===== src/rtl/fixed_point_bias_add.sv =====
// Element-wise signed fixed-point bias add with round-half-up and saturation.
// The data and bias streams are joined, summed in stage 1 at the finer of the
// two input formats, then converted to the output format in stage 2. A beat
// counter marks the last beat of every bias vector.
module fixed_point_bias_add #(
  parameter int unsigned DATA_IN_PRECISION_0  = 16,
  parameter int unsigned DATA_IN_PRECISION_1  = 3,
  parameter int unsigned BIAS_PRECISION_0     = 16,
  parameter int unsigned BIAS_PRECISION_1     = 3,
  parameter int unsigned DATA_OUT_PRECISION_0 = 16,
  parameter int unsigned DATA_OUT_PRECISION_1 = 3,
  parameter int unsigned TENSOR_SIZE_DIM_0    = 32,
  parameter int unsigned PARALLELISM_DIM_0    = 1,
  parameter int unsigned PARALLELISM_DIM_1    = 1,
  parameter int unsigned BIAS_DEPTH           = TENSOR_SIZE_DIM_0 / PARALLELISM_DIM_0
) (
  input  logic                            clk,
  input  logic                            rst,
  input  logic [DATA_IN_PRECISION_0-1:0]  data_in [PARALLELISM_DIM_0*PARALLELISM_DIM_1],
  input  logic                            data_in_valid,
  output logic                            data_in_ready,
  input  logic [BIAS_PRECISION_0-1:0]     bias [PARALLELISM_DIM_0*PARALLELISM_DIM_1],
  input  logic                            bias_valid,
  output logic                            bias_ready,
  output logic [DATA_OUT_PRECISION_0-1:0] data_out [PARALLELISM_DIM_0*PARALLELISM_DIM_1],
  output logic                            data_out_valid,
  input  logic                            data_out_ready,
  output logic                            data_out_last
);

  localparam int unsigned P      = PARALLELISM_DIM_0 * PARALLELISM_DIM_1;
  localparam int unsigned F      = (DATA_IN_PRECISION_1 > BIAS_PRECISION_1) ?
                                   DATA_IN_PRECISION_1 : BIAS_PRECISION_1;
  localparam int unsigned DiInt  = DATA_IN_PRECISION_0 - DATA_IN_PRECISION_1;
  localparam int unsigned BInt   = BIAS_PRECISION_0 - BIAS_PRECISION_1;
  localparam int unsigned IntW   = (DiInt > BInt) ? DiInt : BInt;
  // One guard bit on top of the aligned operands: the sum can never overflow.
  localparam int unsigned SumW   = IntW + F + 1;
  localparam int unsigned ShDi   = F - DATA_IN_PRECISION_1;
  localparam int unsigned ShB    = F - BIAS_PRECISION_1;
  localparam int unsigned RndK   = (DATA_OUT_PRECISION_1 < F) ? F - DATA_OUT_PRECISION_1 : 0;
  localparam int unsigned RndSh  = (RndK > 0) ? RndK - 1 : 0;
  localparam int unsigned ShOut  = (DATA_OUT_PRECISION_1 > F) ? DATA_OUT_PRECISION_1 - F : 0;
  // Extra bit for the rounding add, plus room for any left shift, plus a sign
  // bit so the saturation bounds are representable.
  localparam int unsigned ConvW  = SumW + 1 + ShOut;
  localparam int unsigned WideW  = ((ConvW > DATA_OUT_PRECISION_0) ?
                                    ConvW : DATA_OUT_PRECISION_0) + 1;
  localparam int unsigned CntW   = (BIAS_DEPTH > 1) ? $clog2(BIAS_DEPTH) : 1;

  localparam logic signed [WideW-1:0] RndAdd = (RndK > 0) ? (WideW'(1) << RndSh) : '0;
  localparam logic signed [WideW-1:0] OutMax =
      (WideW'(1) << (DATA_OUT_PRECISION_0 - 1)) - WideW'(1);
  localparam logic signed [WideW-1:0] OutMin = ~OutMax;

  logic                            s1_valid_q;
  logic                            s1_last_q;
  logic signed [SumW-1:0]          s1_sum_q [P];
  logic                            out_valid_q;
  logic                            out_last_q;
  logic [DATA_OUT_PRECISION_0-1:0] out_data_q [P];
  logic [CntW-1:0]                 cnt_q;

  logic                            s1_ready;
  logic                            s2_ready;
  logic                            fire;
  logic                            cnt_last;
  logic signed [SumW-1:0]          a_ext [P];
  logic signed [SumW-1:0]          b_ext [P];
  logic signed [SumW-1:0]          sum_d [P];
  logic signed [WideW-1:0]         wide [P];
  logic [DATA_OUT_PRECISION_0-1:0] conv_d [P];

  assign s2_ready      = !out_valid_q || data_out_ready;
  assign s1_ready      = !s1_valid_q || s2_ready;
  assign data_in_ready = bias_valid && s1_ready;
  assign bias_ready    = data_in_valid && s1_ready;
  assign fire          = data_in_valid && bias_valid && s1_ready;
  assign cnt_last      = (cnt_q == CntW'(BIAS_DEPTH - 1));

  assign data_out       = out_data_q;
  assign data_out_valid = out_valid_q;
  assign data_out_last  = out_last_q;

  // Align both operands to F fractional bits and sum them.
  always_comb begin
    for (int unsigned i = 0; i < P; i++) begin
      a_ext[i] = {{(SumW - DATA_IN_PRECISION_0){data_in[i][DATA_IN_PRECISION_0-1]}},
                  data_in[i]} << ShDi;
      b_ext[i] = {{(SumW - BIAS_PRECISION_0){bias[i][BIAS_PRECISION_0-1]}},
                  bias[i]} << ShB;
      sum_d[i] = a_ext[i] + b_ext[i];
    end
  end

  // Round half-up (or widen) to the output format, then saturate.
  always_comb begin
    for (int unsigned i = 0; i < P; i++) begin
      wide[i] = {{(WideW - SumW){s1_sum_q[i][SumW-1]}}, s1_sum_q[i]};
      wide[i] = (wide[i] + RndAdd) >>> RndK;
      wide[i] = wide[i] <<< ShOut;
      if (wide[i] > OutMax) begin
        conv_d[i] = OutMax[DATA_OUT_PRECISION_0-1:0];
      end else if (wide[i] < OutMin) begin
        conv_d[i] = OutMin[DATA_OUT_PRECISION_0-1:0];
      end else begin
        conv_d[i] = wide[i][DATA_OUT_PRECISION_0-1:0];
      end
    end
  end

  // Stage 1: capture the sum and its last flag on fire; advance the beat counter.
  always_ff @(posedge clk) begin
    if (rst) begin
      s1_valid_q <= 1'b0;
      s1_last_q  <= 1'b0;
      s1_sum_q   <= '{default: '0};
      cnt_q      <= '0;
    end else begin
      if (s1_ready) begin
        s1_valid_q <= fire;
      end
      if (fire) begin
        s1_sum_q  <= sum_d;
        s1_last_q <= cnt_last;
        cnt_q     <= cnt_last ? '0 : cnt_q + CntW'(1);
      end
    end
  end

  // Stage 2: output register, held stable while downstream stalls.
  always_ff @(posedge clk) begin
    if (rst) begin
      out_valid_q <= 1'b0;
      out_last_q  <= 1'b0;
      out_data_q  <= '{default: '0};
    end else if (s2_ready) begin
      out_valid_q <= s1_valid_q;
      if (s1_valid_q) begin
        out_data_q <= conv_d;
        out_last_q <= s1_last_q;
      end
    end
  end

endmodule


===== config.mk =====
export PLATFORM = ihp-sg13g2
export DESIGN_NAME = fixed_point_bias_add
export DESIGN_NICKNAME = d
export VERILOG_FILES = /design/src/rtl/fixed_point_bias_add.sv
export SDC_FILE = /design/constraint.sdc
export NUM_CORES = 1
export LEC_CHECK = 0
export ABC_AREA = 1
export BUFFER_PORTS_ARGS = -buffer_cell sg13g2_buf_4
export CAP_MARGIN = 0
export CORE_MARGIN = 30
export CORE_UTILIZATION = 45
export CTS_CLUSTER_DIAMETER = 150
export CTS_CLUSTER_SIZE = 8
export DETAILED_ROUTE_END_ITERATION = 16
export HOLD_SLACK_MARGIN = 0.12
export PLACE_DENSITY = 0.8
export SLEW_MARGIN = 30
export SYNTH_ARGS = -nofsm -noshare
export SYNTH_HDL_FRONTEND = slang
export SYNTH_SLANG_ARGS = --single-unit

===== constraint.sdc =====
create_clock -name clk -period 3.5 [get_ports clk]
set_clock_uncertainty 0.15 [all_clocks]
set_input_delay 0.525 -clock clk [delete_from_list [all_inputs] [get_ports clk]]
set_output_delay 0.525 -clock clk [all_outputs]
set_load 0.02 [all_outputs]

==> run_results.csv, run 1 <==
group,metric,value,unit
sta,worst_slew_margin_rel,87.0,%
cells_and_area,total_of_fill_cells_in_the_finished_design,514,
pwr,p_leak,252,nW
clocking,post_cts_resized,0,
floorplanning,dieArea,24300,µm²
routing,drt_drc_violations_left,0,
clocking,cts_sinks,42,
sta,hold_viol_final,0,
routing,detail_route.first_pass.iterations,4,
worst_setup_path,critPathLaunchType,"input port",
worst_setup_path,arrival_worst_endpoint,1890,ps
clocking,cts-root-to-sink-buffers,2,
clocking,tritoncts.num_buffers,9,
sta,layout_worst_path_cycle_share,55.2,%
placed_design,dp_cells,379,
sta,finalCriticalPeriod,1930,ps
synth,synthesized_netlist_cell_count,278,
clocking,cts_tree,"done",
pwr,p_per_area,187,nW/µm²
routing,drt_iter0_drc,65,
clocking,insertion_delay,220,ps
worst_setup_path,worstPathBufferInverterCount,1,
pwr,irDropWorstVdd,1770,µV
cells_and_area,top_library_cells_by_usage_in_the_layout_fill_and_taps_aside,"65 x sg13g2_buf_4, 51 x sg13g2_nand2_1, 42 x sg13g2_dfrbpq_1, 42 x sg13g2_tiehi, 41 x sg13g2_a21oi_1",
clocking,clock_tree.root_cell,"sg13g2_buf_4",
routing,dr_total_vias,1909,
worst_setup_path,library_cell_contributing_the_largest_single_delay_on_the_critical_path,"sg13g2_o21ai_1",
run_status,run_status,"complete, no violations",
sta,maxSlewViolCount,0,
placed_design,hpwl,6.49,mm
grt,grt.overflow.total,0,
routing,routed_metal4_length,56,µm
clocking,clk_transition_reported_paths,40,ps
sta,max_clock_freq,517,MHz
cells_and_area,instances_no_fill,394,
worst_setup_path,cp_cell_sequence,"buf_4 -> nand2_2 -> o21ai_1 -> nand2_2 -> nand3_1 -> nand3_1 -> nand2_2 -> nand3_1 -> nand2_2 -> nand3_1 -> nand2_2 -> nand2_2 -> nand2_2 -> nand2_2 -> nand2_2 -> nand2_2 -> nand2_1 -> nand2_2 -> a21oi_2",
cells_and_area,final_common_cell,"sg13g2_buf_4",
sta,setup_repair_after_global_routing_missed_its_margin,"false",
routing,drt-metal2-wl,4.32,mm
synth,synth-warning-count,1,
clocking,cts_setup_buffers,0,
synth,syn-mean-instance-area,14.8,µm²
floorplanning,core_area,9030,µm²
grt,track_usage,4.51,%
cells_and_area,insertedDiodeCount,0,
routing,wl_per_cell,19.2,µm
clocking,h-tree-depth,3,
sta,fanout_violations,0,
grt,via_count_of_the_first_global_routing_pass,2051,
floorplanning,num_io_pins,57,
synth,synth_area,4130,µm²
sta,final-setup-viol-count,0,
grt,grt_pass1_wl,12.2,mm
job,cap_violations,0,
hold_path,worst_hold_path_class,"register to register",
worst_setup_path,cp_slowest_stage_delay,160,ps
grt,grt_start_max_net_pins,9,
floorplanning,die_x,156,µm
worst_setup_path,cp_data_required_time,3450,ps
worst_setup_path,path_class,"input port to register",
synth,yosysUniqueCellTypes,20,
worst_setup_path,cp_common_cell,"sg13g2_nand2_2",
cells_and_area,final_net_count,427,
synth,ys_seq_elements,42,
worst_setup_path,crit_family,"simple AND/OR/NAND/NOR gates",
routing,route.metal3.wl,3.18,mm
cells_and_area,syn_to_final_growth,31.2,%
floorplanning,initial_core_util,45.7,%
sta,max_slew.worst_pin.slew,327,ps
routing,finalWirelength,7.56,mm
worst_setup_path,crit_fanout,3,
placed_design,gp_congestion,0.502,
placed_design,buffer_ports.inserted,56,
floorplanning,die_h,156,µm
sta,finalSetupTns,0,ps
worst_setup_path,nature_of_the_critical_path_endpoint,"register",
routing,via_density_per_instance,4.85,
clocking,quantity_of_hold_fixing_buffers_added_after_cts,0,
synth,synth-seq-area-share,49.8,%
grt,initial_antenna_violation_count,0,
floorplanning,fp-row-count,25,
floorplanning,n_tap_cell,0,
cells_and_area,drive_gt1_share,20.1,%
routing,ant_nets,0,
-- registers in the layout (all words and copies together), names as in the netlist --
signal / count
data_out_valid: 1
s1_valid_q: 1
s1_last_q: 1
s1_sum_q: 17
data_out: 16
data_out_last: 1
cnt_q: 5
-- final timing paths --
path / from / end / slack, ps / depth (start not counted)
setup reg to reg: data_out_valid$_SDFFE_PP0P_ / s1_last_q$_SDFFE_PP0P_ / 1920 / 12
hold / removal: data_out_last$_SDFFE_PP0P_ / data_out_last$_SDFFE_PP0P_ / 150 / 2
hold reg to reg: data_out_last$_SDFFE_PP0P_ / data_out_last$_SDFFE_PP0P_ / 150 / 2
setup / recovery: bias[0] / s1_sum_q[15]$_SDFFE_PP0P_ / 1570 / 19
-- metal layers --
layer,share of wire (%),global-route usage (%)
Metal2,57,11.8
Metal5,0,0
Metal4,0.74,0
Metal3,42,6.77
-- Yosys cell counts --
library cell | instances | area (µm²)
sg13g2_a21oi_1 | 41 | 372
sg13g2_a21oi_2 | 2 | 29.0
sg13g2_and2_1 | 1 | 9.07
sg13g2_buf_1 | 10 | 72.6
sg13g2_buf_8 | 1 | 23.6
sg13g2_dfrbpq_1 | 42 | 2060
sg13g2_inv_1 | 22 | 120
sg13g2_inv_2 | 1 | 7.26
sg13g2_nand2_1 | 51 | 370
sg13g2_nand2_2 | 11 | 120
sg13g2_nand2b_1 | 4 | 36.3
sg13g2_nand3_1 | 4 | 36.3
sg13g2_nor2_1 | 14 | 102
sg13g2_nor2b_1 | 3 | 27.2
sg13g2_nor3_1 | 4 | 36.3
sg13g2_o21ai_1 | 40 | 363
sg13g2_or2_1 | 7 | 63.5
sg13g2_tiehi | 1 | 7.26
sg13g2_xnor2_1 | 9 | 131
sg13g2_xor2_1 | 10 | 145
-- power by group --
| part | internal [mW] | total, mW | switching, mW |
|---|---|---|---|
| Clock | 0.0995 | 0.205 | 0.105 |
| Sequential | 0.675 | 0.683 | 0.00798 |
| Combinational | 0.0587 | 0.125 | 0.0666 |
| Total | 0.833 | 1.01 | 0.180 |
-- logic make-up after synthesis --
family | share of synthesized area [%]
simple gates | 19.4
flops | 49.8
buf+inv | 5.41
compound gates | 18.5
other cells | 0.176
xor+xnor | 6.68
-- through the flow --
stage | power [mW] | instance area (µm²) | hold WS, ps | worst slack, ps | util (%)
after floorplan | 0.766 | 4430 | 135 | 1570 | -
after global placement | 0.813 | 5250 | 132 | 1410 | 58.2
after detailed placement | 0.816 | 5250 | 140 | 1340 | 58.2
after CTS | 1.02 | 5410 | 154 | 1580 | 60.0
after global routing | 1.05 | 5410 | 172 | 1390 | 60.0
final | 1.01 | 5410 | 148 | 1570 | 60.0
-- cell type report --
type	instances	area, µm²	area share (%)
multi-input combinational	201	1840	34.0
clock inverter	6	32.7	0.603
timing repair buffer	71	922	17.0
inverter	23	127	2.35
tie	42	305	5.63
sequential	42	2060	38.0
clock buffer	9	131	2.41
-- worst register-to-register path, stage delays in order (launching register included) --
cell	delay, ps
sg13g2_dfrbpq_1	180
sg13g2_nand2b_1	60
sg13g2_nor2_1	70
sg13g2_nor2b_1	90
sg13g2_nand2_1	170
sg13g2_nor2_1	170
sg13g2_and2_1	150
sg13g2_nand2_1	60
sg13g2_inv_1	60
sg13g2_nand2_1	50
sg13g2_inv_1	60
sg13g2_nand2_1	80
sg13g2_a21oi_1	90
Power figures use the tool's default switching activity.
==> run 2: changes to the inputs <==
==> constraint.sdc (replaced) <==
create_clock -name clk -period 1.8 [get_ports clk]
set_clock_uncertainty 0.15 [all_clocks]
set_input_delay 0.27 -clock clk [delete_from_list [all_inputs] [get_ports clk]]
set_output_delay 0.27 -clock clk [all_outputs]
set_load 0.02 [all_outputs]
==> run_results.csv, run 2 (synthesis gave the netlist of run 1 again) <==
group,metric,value,unit
floorplanning,fp-row-count,25,
sta,finalSetupTns,0,ps
routing,dr_total_vias,2021,
cells_and_area,insertedDiodeCount,0,
routing,finalWirelength,8.01,mm
sta,hold_viol_final,0,
clocking,h-tree-depth,3,
sta,finalHoldWorstSlack,135,ps
floorplanning,initial_core_util,45.7,%
grt,via_count_of_the_first_global_routing_pass,2085,
pwr,irDropWorstVdd,4750,µV
worst_setup_path,path_class,"input port to register",
worst_setup_path,worst_r2r_startpoint,"data_out_valid$_SDFFE_PP0P_",
routing,via_density_per_instance,5.03,
routing,drt_iter0_drc,74,
clocking,cts_sinks,42,
clocking,tritoncts.num_buffers,9,
job,cap_violations,0,
clocking,post_cts_resized,0,
clocking,cts_setup_buffers,0,
routing,wl_per_cell,19.9,µm
sta,worst_slew_margin_rel,87.2,%
cells_and_area,fin_area,5490,µm²
sta,maxSlewViolCount,0,
worst_setup_path,timing.rr.end,"s1_last_q$_SDFFE_PP0P_",
sta,max_slew.worst_pin.slew,321,ps
worst_setup_path,crit_fanout,3,
cells_and_area,top_library_cells_by_usage_in_the_layout_fill_and_taps_aside,"65 x sg13g2_buf_4, 51 x sg13g2_nand2_1, 42 x sg13g2_dfrbpq_1, 42 x sg13g2_tiehi, 41 x sg13g2_a21oi_1",
routing,drt_drc_violations_left,0,
sta,fanout_violations,0,
routing,ant_nets,0,
hold_path,hold_path_depth,3,
cells_and_area,total_of_fill_cells_in_the_finished_design,510,
floorplanning,core_area,9030,µm²
placed_design,gp_congestion,0.502,
floorplanning,die_x,156,µm
sta,setup_repair_after_global_routing_missed_its_margin,"false",
sta,layout_worst_path_cycle_share,89.1,%
worst_setup_path,arrival_worst_endpoint,1560,ps
grt,track_usage,4.71,%
pwr,p_leak,249,nW
grt,grt_pass1_wl,12.7,mm
sta,final-setup-viol-count,0,
cells_and_area,syn_to_final_growth,33.0,%
clocking,cts-root-to-sink-buffers,2,
hold_path,worst_hold_path_class,"input port to register",
grt,grt.overflow.total,0,
placed_design,buffer_ports.inserted,56,
worst_setup_path,setup.reg_to_reg.worst_slack,340,ps
floorplanning,dieArea,24300,µm²
grt,initial_antenna_violation_count,0,
cells_and_area,final_net_count,435,
sta,max_clock_freq,623,MHz
placed_design,dpl_cell_area,5290,µm²
worst_setup_path,cp_data_required_time,1760,ps
worst_setup_path,critPathLaunchType,"input port",
floorplanning,die_h,156,µm
hold_path,hp-start,"bias[0]",
grt,grt_start_max_net_pins,9,
worst_setup_path,worst_r2r_path_depth,12,
cells_and_area,largest_register_ffs,17,
cells_and_area,drive_gt1_share,19.7,%
placed_design,hpwl,6.86,mm
cells_and_area,largest-register,"s1_sum_q",
hold_path,whs_endpoint,"s1_sum_q[0]$_SDFFE_PP0P_",
cells_and_area,final_common_cell,"sg13g2_buf_4",
worst_setup_path,nature_of_the_critical_path_endpoint,"register",
floorplanning,n_tap_cell,0,
sta,finalCriticalPeriod,1600,ps
floorplanning,num_io_pins,57,
run_status,run_status,"complete, no violations",
routing,detail_route.first_pass.iterations,4,
clocking,clock_tree.root_cell,"sg13g2_buf_4",
clocking,cts_tree,"done",
clocking,insertion_delay,220,ps
clocking,clk_transition_reported_paths,40,ps
pwr,p_per_area,361,nW/µm²
==> run 2: cell types whose count changed in the layout (fill, tap and decap cells not counted) <==
cell	previous run	this run
sg13g2_buf_1	15	21
sg13g2_dlygate4sd3_1	0	2
==> run 2: final cells by class <==
class	count	area, µm²	area share [%]
Inverter	23	127	2.31
Timing Repair Buffer	79	998	18.2
Sequential cell	42	2060	37.5
Clock buffer	9	131	2.38
Clock inverter	6	32.7	0.595
Multi-Input combinational cell	201	1840	33.5
Tie cell	42	305	5.55
==> run 2: worst max-delay path by stage <==
stage / from / to / cells after the start
5_1_grt: bias[0] / s1_sum_q[15]$_SDFFE_PP0P_ / 19
6_report: bias[0] / s1_sum_q[15]$_SDFFE_PP0P_ / 19
4_1_cts: bias[0] / s1_sum_q[15]$_SDFFE_PP0P_ / 19
3_3_place_gp: bias[0] / s1_sum_q[15]$_SDFFE_PP0P_ / 19
2_1_floorplan: bias[0] / s1_sum_q[15]$_SDFFE_PP0P_ / 18
3_5_place_dp: bias[0] / s1_sum_q[15]$_SDFFE_PP0P_ / 19
==> run 2: metrics by stage <==
stage                     std cells  worst slack [ps]  util (%)  power, mW
after floorplan                 319               122         -       1.49
after global placement          385              28.7      58.7       1.58
after detailed placement        385             -37.1      58.7       1.59
after CTS                       402               196      60.8       1.99
after global routing            402              65.5      60.8       2.05
final                           402               195      60.8       1.98
==> run 2: report_power, final <==
part,switching [mW],internal (mW)
registers,0.0163,1.31
logic,0.132,0.119
clock network,0.207,0.193
==> run 2: worst max-delay path: stages <==
cell	delay [ps]
sg13g2_buf_4	70
sg13g2_nand2_2	50
sg13g2_o21ai_1	130
sg13g2_nand2_2	80
sg13g2_nand3_1	70
sg13g2_nand3_1	120
sg13g2_nand2_2	50
sg13g2_nand3_1	100
sg13g2_nand2_2	50
sg13g2_nand3_1	90
sg13g2_nand2_2	70
sg13g2_nand2_2	50
sg13g2_nand2_2	50
sg13g2_nand2_2	50
sg13g2_nand2_2	40
sg13g2_nand2_2	60
sg13g2_nand2_1	50
sg13g2_nand2_2	50
sg13g2_a21oi_2	60
==> run 2: what timing repair did <==
action,in CTS,in global routing
setup endpoints to repair,0,0
endpoints found under the hold margin,1,0
hold buffers,2,0
==> run 2: metal layers <==
| layer | wire length, µm | GRT usage, % | vias up |
|---|---|---|---|
| Metal5 | 3 | 0 | - |
| Metal3 | 3190 | 6.70 | 26 |
| Metal2 | 4720 | 12.9 | 848 |
| Metal1 | - | - | 1145 |
| Metal4 | 99 | 0 | 2 |
